## config.mk

```make
export PLATFORM = ihp-sg13g2
export DESIGN_NAME = imem_loader
export DESIGN_NICKNAME = d
export VERILOG_FILES = /design/src/rtl/imem_loader.sv
export SDC_FILE = /design/constraint.sdc
export NUM_CORES = 1
export LEC_CHECK = 0
export ABC_AREA = 1
export BUFFER_PORTS_ARGS = -buffer_cell sg13g2_buf_1
export CAP_MARGIN = 20
export CORE_ASPECT_RATIO = 0.7
export CORE_UTILIZATION = 51
export DETAILED_ROUTE_END_ITERATION = 10
export PLACE_DENSITY = 0.77
export RECOVER_POWER = 100
export SLEW_MARGIN = 20
export SYNTH_ARGS = -nofsm -noshare
export SYNTH_HDL_FRONTEND = slang
export SYNTH_SLANG_ARGS = --single-unit
```

## constraint.sdc

```tcl
create_clock -name clock -period 1.39 [get_ports clock]
set_input_delay 0.139 -clock clock [delete_from_list [all_inputs] [get_ports clock]]
set_output_delay 0.139 -clock clock [all_outputs]
set_load 0.01 [all_outputs]
```

## src/rtl/imem_loader.sv

```systemverilog
// Boot loader for instruction memory: unpacks a length-prefixed byte stream into
// big-endian 32-bit words, writes them sequentially, and holds the CPU until done.
module imem_loader #(
  parameter int unsigned ADDR_WIDTH = 8,
  parameter int unsigned BASE_ADDR  = 0
) (
  input  logic                  clock,
  input  logic                  reset,
  input  logic [7:0]            in_data,
  input  logic                  in_valid,
  output logic                  in_ready,
  input  logic                  load_req,
  output logic                  imem_we,
  output logic [ADDR_WIDTH-1:0] imem_addr,
  output logic [31:0]           imem_wdata,
  output logic                  cpu_hold,
  output logic                  done,
  output logic                  error,
  output logic [15:0]           words_loaded
);

  typedef enum logic [2:0] {
    S_LEN_HI,
    S_LEN_LO,
    S_DATA,
    S_DONE,
    S_ERROR
  } state_t;

  state_t      state, state_nxt;
  logic [15:0] length;
  logic [1:0]  byte_idx;
  logic [23:0] pack;
  logic        released;
  logic        accept;
  logic        last_word;
  logic        restart;
  logic [15:0] len_full;
  logic [32:0] end_addr;

  always_comb begin
    in_ready  = (state == S_LEN_HI) || (state == S_LEN_LO) || (state == S_DATA);
    accept    = in_valid && in_ready;
    restart   = load_req && ((state == S_DONE) || (state == S_ERROR));
    len_full  = {length[15:8], in_data};
    // One past the last word address; compared wide so large lengths cannot alias.
    end_addr  = 33'(BASE_ADDR) + 33'(len_full);
    last_word = (byte_idx == 2'd3) && (words_loaded == (length - 16'd1));

    state_nxt = state;
    case (state)
      S_LEN_HI: if (accept) state_nxt = S_LEN_LO;
      S_LEN_LO: begin
        if (accept) begin
          if (len_full == 16'd0)
            state_nxt = S_DONE;
          else if (end_addr > (33'd1 << ADDR_WIDTH))
            state_nxt = S_ERROR;
          else
            state_nxt = S_DATA;
        end
      end
      S_DATA:  if (accept && last_word) state_nxt = S_DONE;
      S_DONE:  if (load_req) state_nxt = S_LEN_HI;
      S_ERROR: if (load_req) state_nxt = S_LEN_HI;
      default: state_nxt = S_LEN_HI;
    endcase

    // The first DONE cycle keeps the CPU held so the final write settles first.
    cpu_hold = !((state == S_DONE) && released);
    done     = (state == S_DONE) && released;
    error    = (state == S_ERROR);
  end

  always_ff @(posedge clock) begin
    if (reset) begin
      state    <= S_LEN_HI;
      released <= 1'b0;
    end else begin
      state    <= state_nxt;
      released <= (state == S_DONE) && (state_nxt == S_DONE);
    end
  end

  always_ff @(posedge clock) begin
    if (reset) begin
      length       <= '0;
      byte_idx     <= '0;
      pack         <= '0;
      imem_we      <= 1'b0;
      imem_addr    <= ADDR_WIDTH'(BASE_ADDR);
      imem_wdata   <= '0;
      words_loaded <= '0;
    end else begin
      imem_we <= 1'b0;
      if (restart) begin
        length       <= '0;
        byte_idx     <= '0;
        words_loaded <= '0;
      end else if (accept) begin
        case (state)
          S_LEN_HI: length[15:8] <= in_data;
          S_LEN_LO: length[7:0]  <= in_data;
          S_DATA: begin
            byte_idx <= byte_idx + 2'd1;
            if (byte_idx == 2'd3) begin
              imem_we      <= 1'b1;
              imem_wdata   <= {pack, in_data};
              imem_addr    <= ADDR_WIDTH'(32'(BASE_ADDR) + 32'(words_loaded));
              words_loaded <= words_loaded + 16'd1;
            end else begin
              pack <= {pack[15:0], in_data};
            end
          end
          default: ;
        endcase
      end
    end
  end

endmodule
```

== Yosys cells after proc, flatten, opt, wreduce, memory -nomap -nowiden ==
Index checks and enable logic that the tools add are counted.

* Add/sub/neg operators: 3
* Magnitude comparators: 1
* Equal/unequal tests: 7
* Mux-type cells: 8
* Bitwise gates (word level): 4
* Reductions and logical operators: 21

{| class="wikitable"
|+ Operators with widths
! cell !! count
|-
| $mux W3 || 6
|-
| $add A16 B1 Y16 const B || 1
|-
| $eq A16 B16 Y1 || 1
|-
| $gt A16 B9 Y1 const B || 1
|-
| $logic_not A16 Y1 || 1
|-
| $sub A16 B1 Y16 const B || 1
|-
| $pmux W3 S4 || 1
|-
| $eq A3 B2 Y1 const B || 3
|-
| $reduce_and A4 Y1 || 2
|-
| $logic_and A1 B1 Y1 || 6
|-
| $reduce_and A2 Y1 || 3
|-
| $not A1 Y1 || 4
|-
| $reduce_or A2 Y1 || 2
|-
| $reduce_or A4 Y1 || 1
|-
| $eq A3 B1 Y1 const B || 1
|-
| $eq A3 B3 Y1 const B || 1
|-
| $logic_not A3 Y1 || 1
|-
| $logic_or A1 B1 Y1 || 3
|-
| $reduce_and A3 Y1 || 1
|-
| $add A2 B1 Y2 const B || 1
|-
| $eq A2 B2 Y1 const B || 1
|-
| $logic_not A1 Y1 || 1
|-
| $mux W1 || 1
|}

* Bits in registers: 103
* Input bits: 12
* Output and inout bits: 61

== Logic depth before layout (Yosys ltp) ==
Gate-level depths: netlist of run 1.

* Word-level depth: 9
* Gate-level depth with buffers: 17
* Gate-level depth less buffers: 16

== Worst setup path after synthesis of run 1 ==
Ideal clock, no wire load.

* Kind: register -> register
* Start: reg length[1]
* End: reg state[0]
* Library setup time: 0.124 ns
* Data arrival time: 1.313 ns
* Data required time: 1.266 ns
* Setup slack: -0.046 ns
* Stages on the path, launching flop included: 12
* Buffers on the path: 0
* Period minus slack after synthesis: 1.436 ns
* Cell sequence: dfrbpq_1 nor2_2 nand4_1 nor3_2 nand3_1 nor2_2 nand2_2 xnor2_1 xnor2_1 nor2_2 nand2_2 a21oi_2

* Longest elaborated chain between the ends: 6

{| class="wikitable"
|+ Ends and longest elaborated chain
! element !! RTL line !! RTL
|-
| from (decl) || 31 || <nowiki>logic [15:0] length;</nowiki>
|-
| from (signal assigned) || 103 || <nowiki>S_LEN_LO: length[7:0] <= in_data;</nowiki>
|-
| $sub A16 B1 Y16 || 48 || <nowiki>last_word = (byte_idx == 2'd3) && (words_loaded == (length - 16'd1));</nowiki>
|-
| $eq A16 B16 Y1 || 48 ||
|-
| $logic_and A1 B1 Y1 || 48 ||
|-
| $logic_and A1 B1 Y1 || 63 || <nowiki>S_DATA: if (accept && last_word) state_nxt = S_DONE;</nowiki>
|-
| $mux W3 || 63 ||
|-
| $pmux W3 S4 || 51 || <nowiki>case (state)</nowiki>
|-
| to (signal assigned) || 80 || <nowiki>state <= state_nxt;</nowiki>
|-
| to (decl) || 30 || <nowiki>state_t state, state_nxt;</nowiki>
|}

Every way passes these cells.
A chain may end at the register's enable or synchronous reset.

== Worst setup path after layout of run 1 ==
* Start: reg state[1]
* End: reg words_loaded[15]

* Longest elaborated chain between the ends: 5

{| class="wikitable"
|+ Ends and longest elaborated chain
! element !! RTL line !! RTL
|-
| $eq A3 B1 Y1 or $logic_not A3 Y1 (tied branches) || 42 || <nowiki>in_ready = (state == S_LEN_HI) || (state == S_LEN_LO) || (state == S_DATA);</nowiki>
|-
| $logic_or A1 B1 Y1 (2 in series) || 42 ||
|-
| $logic_and A1 B1 Y1 || 43 || <nowiki>accept = in_valid && in_ready;</nowiki>
|-
| $reduce_and A3 Y1 (no source line) || -- ||
|-
| to (signal assigned) || 110 || <nowiki>words_loaded <= words_loaded + 16'd1;</nowiki>
|-
| to (decl) || 19 || <nowiki>output logic [15:0] words_loaded</nowiki>
|}

Parallel ways exist; a longest one is shown, timed or not.

==> results of run 1 <==
-- worst min-delay path: cells and delay by family --
kind,cells,cell delay [ns]
buf+inv,2,0.16
compound gates,1,0.05
-- state kept, by name, summed over array words and instances (netlist names) --
| name | count |
|---|---|
| state | 3 |
| byte_idx | 2 |
| length | 16 |
| pack | 24 |
| imem_addr | 8 |
| imem_we | 1 |
| released | 1 |
| words_loaded | 16 |
| imem_wdata | 32 |
-- power groups by stage --
| stage | registers [mW] | logic [mW] | clock network [mW] |
|---|---|---|---|
| 6_report | 4.10 | 0.446 | 2.67 |
| 3_3_place_gp | 4.13 | 0.407 | 0 |
| 4_1_cts | 4.10 | 0.431 | 2.72 |
| 2_1_floorplan | 4.13 | 0.299 | 0 |
| 3_5_place_dp | 4.14 | 0.417 | 0 |
| 5_1_grt | 4.10 | 0.500 | 2.85 |
-- cells by family after synthesis --
| family | count (synthesis) | share of synthesized area, % |
|---|---|---|
| xor+xnor | 17 | 2.802 |
| buf+inv | 100 | 6.819 |
| other cells | 1 | 0.08241 |
| compound gates | 155 | 16.03 |
| flops | 103 | 57.29 |
| simple gates | 177 | 16.98 |
-- repair_timing --
item | in CTS | in global routing
hold endpoints to repair | 1 | 0
resized for setup | 9 | 28
pin swaps | 5 | 6
hold buffers | 1 | 0
setup endpoints to repair | 18 | 69
setup buffers | 19 | 4
-- cell type report --
type	count	area [sq um]
Sequential cell	103	5049
Fill cell	784	4893
Multi-Input combinational cell	349	3208
Timing Repair Buffer	179	1422
Clock buffer	23	792.9
Tie cell	103	747.5
Inverter	72	399.2
Clock inverter	9	48.99
-- Yosys cell counts (2+ instances only) --
cell | count | area share (%)
nor2b_2 | 4 | 0.58
inv_2 | 2 | 0.16
a21oi_1 | 89 | 9.2
nor3_2 | 2 | 0.37
nor4_1 | 3 | 0.37
xnor2_1 | 15 | 2.5
nor2_1 | 45 | 3.7
buf_1 | 27 | 2.2
nand4_1 | 5 | 0.62
o21ai_1 | 65 | 6.7
nand2_2 | 7 | 0.87
nor2b_1 | 7 | 0.72
nand2b_1 | 2 | 0.21
dfrbpq_1 | 103 | 57
nand3_1 | 8 | 0.82
nand3b_1 | 2 | 0.29
nor3_1 | 22 | 2.3
nand2_1 | 63 | 5.2
nor2_2 | 5 | 0.62
inv_1 | 70 | 4.3
xor2_1 | 2 | 0.33
-- worst min path at each step --
stage,start,cells after the start,slack [ns],endpoint
floorplan,load_req,1,0.20,released
global placement,imem_addr[2],2,0.27,imem_addr[2]
detailed placement,byte_idx[1],2,0.28,byte_idx[1]
CTS,in_data[2],3,0.07,imem_wdata[2]
global route,in_data[6],3,0.09,imem_wdata[6]
finish,in_data[2],3,0.08,imem_wdata[2]
-- layer usage --
layer	share of wire (%)	GRT usage, %	up-vias
Metal2	53	21.17	1868
Metal4	2.1	0.1262	0
Metal3	45	13.69	78
Metal1	-	-	2344
Metal5	0	0	-
-- through the flow --
| stage | instances | setup WS [ns] | cell area [sq um] | utilization [%] |
|---|---|---|---|---|
| 2_1_floorplan | 655 | -0.04631 | 9558 | - |
| 3_5_place_dp | 786 | -0.09017 | 10530 | 63.60 |
| 6_report | 838 | -0.1564 | 11670 | 70.45 |
| 5_1_grt | 838 | -0.2641 | 11670 | 70.45 |
| 3_3_place_gp | 785 | -0.02327 | 10530 | 63.55 |
| 4_1_cts | 838 | -0.09570 | 11550 | 69.74 |
==> out/metrics.yaml, run 1 <==
global_routing:
  gr-usage-all-layers_pct: 8.566
  grt_pass1_vias: 4413
  grt_first_pass_wirelength_mm: 27.85
  antenna_found_initial: 0
  gr-total-overflow: 0
  grt_max_degree: 17
timing:
  clock.fmax_mhz: 646.7
  fanout_violations: 1
  final.setup.tns_ns: -0.9849
  worst_pin_slew_ns: 0.2479
  relSlewSlack_pct: 90.11
  hold_slack_ns: 0.08376
  timing.final.ws_setup_ns: -0.1564
  clock_skew_ns: 0.008908
  finalHoldViolCount: 0
  drv_slew: 0
  min_period_over_period_pct: 111.3
  setup_viol_count_final: 20
  final.min_clock_period_ns: 1.546
  rsz0062_at_grt: "true"
floorplan:
  dieArea_sq_um: 27840
  tap_cells: 0
  fp.dieH_um: 144.9
  core_sq_um: 16560
  start_util_pct: 53.18
  ios: 73
  fp-row-count: 28
  die_w_um: 192.1
route:
  drtIter0Drc: 229
  wl_metal3_mm: 7.732
  wl_metal2_mm: 9.209
  vias_per_cell: 5.119
  wl_metal4_um: 366
  antenna_left: 0
  wl_per_cell_um: 20.65
  firstDrtPassIters: 4
  drt_wl_total_mm: 17.31
  vias: 4290
  drc_errors: 0
setup_path:
  cp.required_ns: 1.56
  crit_cells: 15
  cpMaxStageDelayCell: "dfrbpq_2"
  rr_endpoint: "words_loaded[15]"
  worstRegToRegCells: 15
  crit_chain: "inv_2 > nor3_2 > buf_2 > nand2_2 > nor2_2 > inv_2 > nor4_2 > nand2_2 > nor2b_2 > nand2_2 > nor2_2 > nand2_2 > nor2b_2 > nand3b_1 > a21oi_2"
  crit_family: "simple AND/OR/NAND/NOR gates"
  crit_path_max_incr_delay_ns: 0.19
  worst_setup_path_startpoint: "state[1]"
  crit_end: "words_loaded[15]"
  path_buf_inv: 3
  critPathLaunchType: "register"
  worst_path_most_repeated_cell: "nand2_2"
  endpoint_kind: "register"
  regToRegSetupSlack_ns: -0.16
  worstPathMaxFanout: 4
  arrival_ns: 1.72
  path_class: "reg -> reg"
  reg2reg_from: "state[1]"
logic_synthesis:
  syn_area_per_cell_sq_um: 15.93
  synth_cell_types: 26
  yosysWarnings: 1
  netlist_area_sq_um: 8807
  synth_ff_type: "dfrbpq_1"
  ys_ff_latch: 103
  synth_seq_area_share_pct: 57.29
  synthCells: 553
clocking:
  clockBufferDepth: 2
  insertion_delay_ns: 0.30
  cts.sinks: 103
  htreeDepth: 4
  cts_tree: "built"
  clockRootBuffer: "buf_8"
  cts.clk_slew.worst_paths_ns: 0.03
  cts_buffers: 17
final_layout:
  finalNetCount: 837
  layout-drive-gt1-share_pct: 9.069
  final_common_cell: "buf_1"
  n_antenna_cell: 0
  mostFrequentLayoutCells: "buf_1 (162), tiehi (103), dfrbpq_1 (101), a21oi_1 (87), inv_1 (77)"
  area_delta_synth_final_pct: 32.49
flow_run:
  cap_violations: 0
placement:
  routabilityCongestion: 0.4929
  port_buffers: 72
  dp_hpwl_mm: 13.01
power_and_ir_drop:
  power_density_nw_per_um2: 618.6
  combPwrFrac_pct: 6.2
  p_int_mw: 6.038
  power_frac_seq_pct: 56.8
  power_leakage_nw: 372.9
  switching_share_pct: 16.35
  power_mw: 7.218
  max-vdd-ir-drop_mv: 10.95
  switchingPower_mw: 1.180
  power_frac_clock_pct: 37.0
run_status:
  status: "complete, but fails checks"
  violations: "fanout limit, setup timing"
min_path:
  hold_path.class: "in -> reg"
Power figures use the tool's default switching activity.
==> run 2: changes to the inputs <==
Settings changed: CORE_UTILIZATION 51 to 50, CTS_CLUSTER_DIAMETER set to 80, PLACE_DENSITY 0.77 to 0.73.
Clock period 1.39 ns to 1.85 ns, I/O delays scaled along.
==> out/metrics.yaml, run 2 (synthesis results as in run 1) <==
run_status:
  status: "complete, but fails checks"
  violations: "fanout limit"
setup_path:
  endpoint_kind: "register"
  regToRegSetupSlack_ns: 0.21
  cp.required_ns: 2.02
  worst_path_most_repeated_cell: "nor2_2"
  reg2reg_from: "length[1]"
  crit_path_max_incr_delay_ns: 0.24
  critPathLaunchType: "register"
  crit_chain: "nor2_2 > nand4_1 > nor3_2 > buf_8 > nand3_1 > nor2_2 > nand2_2 > xnor2_1 > xnor2_1 > nor2_2 > nand2_2 > a21oi_2"
  cpMaxStageDelayCell: "nand4_1"
  arrival_ns: 1.81
  worstPathMaxFanout: 6
  worst_setup_path_startpoint: "length[1]"
  rr_endpoint: "state[0]"
  path_class: "reg -> reg"
  worstRegToRegCells: 12
  path_buf_inv: 1
  crit_family: "simple AND/OR/NAND/NOR gates"
global_routing:
  grt_first_pass_wirelength_mm: 25.66
  top_usage_layer: "Metal2"
  gr-total-overflow: 0
  grt_pass1_vias: 4211
  antenna_found_initial: 0
  gr-usage-all-layers_pct: 7.798
  use_metal2_pct: 18.66
  grt_use_metal4_pct: 0
  grtUsagemetal3_pct: 13.03
  grt_max_degree: 17
final_layout:
  mostFrequentLayoutCells: "buf_1 (113), dfrbpq_1 (103), tiehi (103), a21oi_1 (89), inv_1 (80)"
  layout-drive-gt1-share_pct: 4.954
  finalNetCount: 772
  final_common_cell: "buf_1"
  regMostFlops: "imem_wdata"
  n_antenna_cell: 0
  largest_reg_flops: 32
  area_delta_synth_final_pct: 24.66
  fin_util_pct: 63.42
  largest_registers: "imem_wdata (32), pack (24)"
  final-instance-count-excl-fill: 767
clocking:
  cts.sinks: 103
  insertion_delay_ns: 0.30
  clockBufferDepth: 2
  cts.clk_slew.worst_paths_ns: 0.03
  cts_buffers: 17
  htreeDepth: 4
  cts_hold_buf: 0
  clockRootBuffer: "buf_8"
  cts_tree: "built"
floorplan:
  core_sq_um: 17310
  tap_cells: 0
  ios: 73
  fp.dieH_um: 146.0
  die_w_um: 193.6
  dieArea_sq_um: 28280
  start_util_pct: 50.88
  fp-row-count: 29
route:
  wl_per_cell_um: 20.57
  vias: 3985
  antenna_left: 0
  vias_per_cell: 5.196
  drc_errors: 0
  drt_wl_total_mm: 15.78
  drtIter0Drc: 179
  firstDrtPassIters: 4
  wl_metal4_um: 256
  wl_metal3_mm: 7.304
  wl_metal2_mm: 8.214
min_path:
  min_path_cells: 2
  min_to: "released"
  hp-start: "load_req"
  hold_path.class: "in -> reg"
timing:
  setup_viol_count_final: 0
  clock.fmax_mhz: 610.1
  drv_slew: 0
  min_period_over_period_pct: 88.59
  rsz0062_at_grt: "false"
  clock_skew_ns: 0.01199
  fanout_violations: 1
  finalHoldViolCount: 0
  relSlewSlack_pct: 88.21
  final.setup.tns_ns: 0
  final.min_clock_period_ns: 1.639
  hold_slack_ns: 0.04141
  worst_pin_slew_ns: 0.2957
power_and_ir_drop:
  power_mw: 5.361
  power_density_nw_per_um2: 488.3
  max-vdd-ir-drop_mv: 5.487
  power_leakage_nw: 445.2
flow_run:
  cap_violations: 0
placement:
  dp_cells: 740
  dp_hpwl_mm: 12.45
  routabilityCongestion: 0.4918
  port_buffers: 72
## run 2: changes by cell type in the layout (fill, tap and decap cells not counted), sizes merged
cell	change
buf	-70
dlygate4sd3	-1
## run 2: repair_timing
| action | 4_1_cts | 5_1_grt |
|---|---|---|
| setup endpoints to repair | 0 | 1 |
| gates resized for setup | 0 | 0 |
| setup buffers | 0 | 1 |
## run 2: worst max-delay path by stage
stage                     endpoint  slack, ns  depth (start not counted)
after floorplan           state[0]       0.41                         11
after global placement    state[0]       0.26                         11
after detailed placement  state[0]       0.21                         11
after CTS                 state[0]       0.18                         11
after global routing      state[0]       0.01                         12
final                     state[0]       0.21                         12
## run 2: per-layer routing
| layer | vias up | share of wire (%) |
|---|---|---|
| Metal5 | - | 0 |
| Metal4 | 0 | 1.6 |
| Metal3 | 49 | 46 |
| Metal2 | 1730 | 52 |
| Metal1 | 2206 | - |
## run 2: through the flow
step                cell area [sq um]  worst slack [ns]
floorplan                        9547            0.4137
global placement                10160            0.2567
detailed placement              10160            0.2074
CTS                             10960            0.1808
global route                    10980           0.01434
finish                          10980            0.2110
## run 2: cell type report
type | instances | area [sq um]
clock buffers | 17 | 749.3
clock inverters | 9 | 48.99
fillers | 896 | 6332
inverters | 72 | 393.7
multi-input cells | 349 | 3150
flip-flops and latches | 103 | 5046
tie cells | 103 | 747.5
repair buffers | 114 | 843.7
## run 2: report_power, final
group	total (mW)	internal, mW	switching (mW)
Clock	1.98	1.31	0.666
Sequential	3.08	3.06	0.0173
Combinational	0.305	0.114	0.190
Total	5.36	4.49	0.873
==> run 3: changes to the inputs <==
Settings changed: CORE_UTILIZATION 50 to 45, PLACE_DENSITY 0.73 to 0.67.
==> out/metrics.yaml, run 3 (synthesis results as in run 1) <==
run_status:
  status: "complete, but fails checks"
  violations: "fanout limit"
setup_path:
  path_class: "reg -> reg"
  crit_cells: 11
  crit_family: "simple AND/OR/NAND/NOR gates"
  cp.required_ns: 2.02
  arrival_ns: 1.87
  cpMaxStageDelayCell: "nor3_2"
  worstPathMaxFanout: 6
  endpoint_kind: "register"
  critPathLaunchType: "register"
  crit_path_max_incr_delay_ns: 0.24
  worstRegToRegCells: 11
  crit_chain: "nor2_2 > nand4_1 > nor3_2 > nand3_1 > nand2_1 > xnor2_1 > nor2b_2 > nand3_1 > nor2b_2 > nand2_2 > a21oi_2"
  path_buf_inv: 0
clocking:
  clockBufferDepth: 2
  clockRootBuffer: "buf_8"
  cts.clk_slew.worst_paths_ns: 0.03
  insertion_delay_ns: 0.30
  cts_buffers: 17
  cts.sinks: 103
  htreeDepth: 4
  cts_tree: "built"
timing:
  hold_slack_ns: 0.05979
  min_period_over_period_pct: 92.02
  relSlewSlack_pct: 89.38
  fanout_violations: 1
  final.min_clock_period_ns: 1.702
  clock_skew_ns: 0.008951
  timing.final.ws_setup_ns: 0.1477
  drv_slew: 0
  worst_pin_slew_ns: 0.2663
  setup_viol_count_final: 0
  finalHoldViolCount: 0
  clock.fmax_mhz: 587.4
placement:
  routabilityCongestion: 0.4941
  pre_cts_slack_ns: 0.1790
  dp_hpwl_mm: 12.71
  port_buffers: 72
floorplan:
  fp-row-count: 30
  dieArea_sq_um: 30750
  tap_cells: 0
  fp.dieH_um: 152.0
  core_sq_um: 18890
  die_w_um: 202.2
  ios: 73
  start_util_pct: 46.63
power_and_ir_drop:
  power_density_nw_per_um2: 487.4
  max-vdd-ir-drop_mv: 10.93
  power_frac_clock_pct: 36.8
  combPwrFrac_pct: 5.7
  power_leakage_nw: 539.3
  power_frac_seq_pct: 57.5
  switchingPower_uw: 875.8
  switching_share_pct: 16.35
  p_int_mw: 4.481
final_layout:
  largest_registers: "imem_wdata (32), pack (24)"
  mostFrequentLayoutCells: "buf_1 (117), dfrbpq_1 (103), tiehi (103), a21oi_1 (89), inv_1 (79)"
  largest_reg_flops: 32
  layout-drive-gt1-share_pct: 5.065
  n_antenna_cell: 0
  area_delta_synth_final_pct: 24.82
  finalNetCount: 775
  final_common_cell: "buf_1"
  regMostFlops: "imem_wdata"
route:
  wl_per_cell_um: 21.15
  drtIter0Drc: 168
  firstDrtPassIters: 4
  drc_errors: 0
  vias: 4022
  antenna_left: 0
  vias_per_cell: 5.223
  drt_wl_total_mm: 16.29
min_path:
  min_path_cells: 2
  hold_path.class: "in -> reg"
global_routing:
  antenna_found_initial: 0
  grt_max_degree: 17
  gr-usage-all-layers_pct: 7.370
  grt_first_pass_wirelength_mm: 26.40
  grt_pass1_vias: 4154
  gr-total-overflow: 0
flow_run:
  cap_violations: 0
run 3: area by class of cell:
class,count,area [sq um]
clock buffer,17,749.3
fill,1048,7894
inverter,72,395.5
clock inverter,9,48.99
tie,103,747.5
sequential,103,5046
multi-input combinational,349,3157
timing repair buffer,117,849.1
run 3: power by group through the flow:
stage	clock network, mW	registers (mW)	logic, mW
6_report	1.97	3.08	0.303
2_1_floorplan	0	3.10	0.225
4_1_cts	2.01	3.08	0.294
3_3_place_gp	0	3.11	0.283
3_5_place_dp	0	3.11	0.292
5_1_grt	2.10	3.08	0.344
run 3: metrics by stage:
step,utilization [%],setup TNS [ns],cells,power (mW),cell area (sq um)
after floorplan,-,0,655,3.330,9547
after global placement,53.88,0,742,3.392,10180
after detailed placement,53.88,0,742,3.402,10180
after CTS,58.11,0,768,5.382,10980
after global routing,58.20,-0.0009703,770,5.522,10990
final,58.20,0,770,5.358,10990
run 3: path summary, 6_finish.rpt:
kind                startpoint      endpoint  slack [ns]
hold / removal        load_req      released        0.06
setup / recovery     length[1]      state[0]        0.15
setup reg to reg     length[1]      state[0]        0.15
hold reg to reg   imem_addr[4]  imem_addr[4]        0.29
run 3: timing repair:
item / in CTS / in global routing
hold buffers: 0 / 0
gates resized for setup: 0 / 1
endpoints found under the setup margin: 0 / 2
endpoints found under the hold margin: 0 / 0
setup buffers: 0 / 2
run 3: layer usage:
layer,wire length (um),global-route usage (%),vias to the layer above,part of all wire (%)
Metal5,0,0,-,0
Metal4,203,0,0,1.2
Metal3,7720,12.51,46,47
Metal2,8365,17.49,1769,51
Metal1,-,-,2207,-
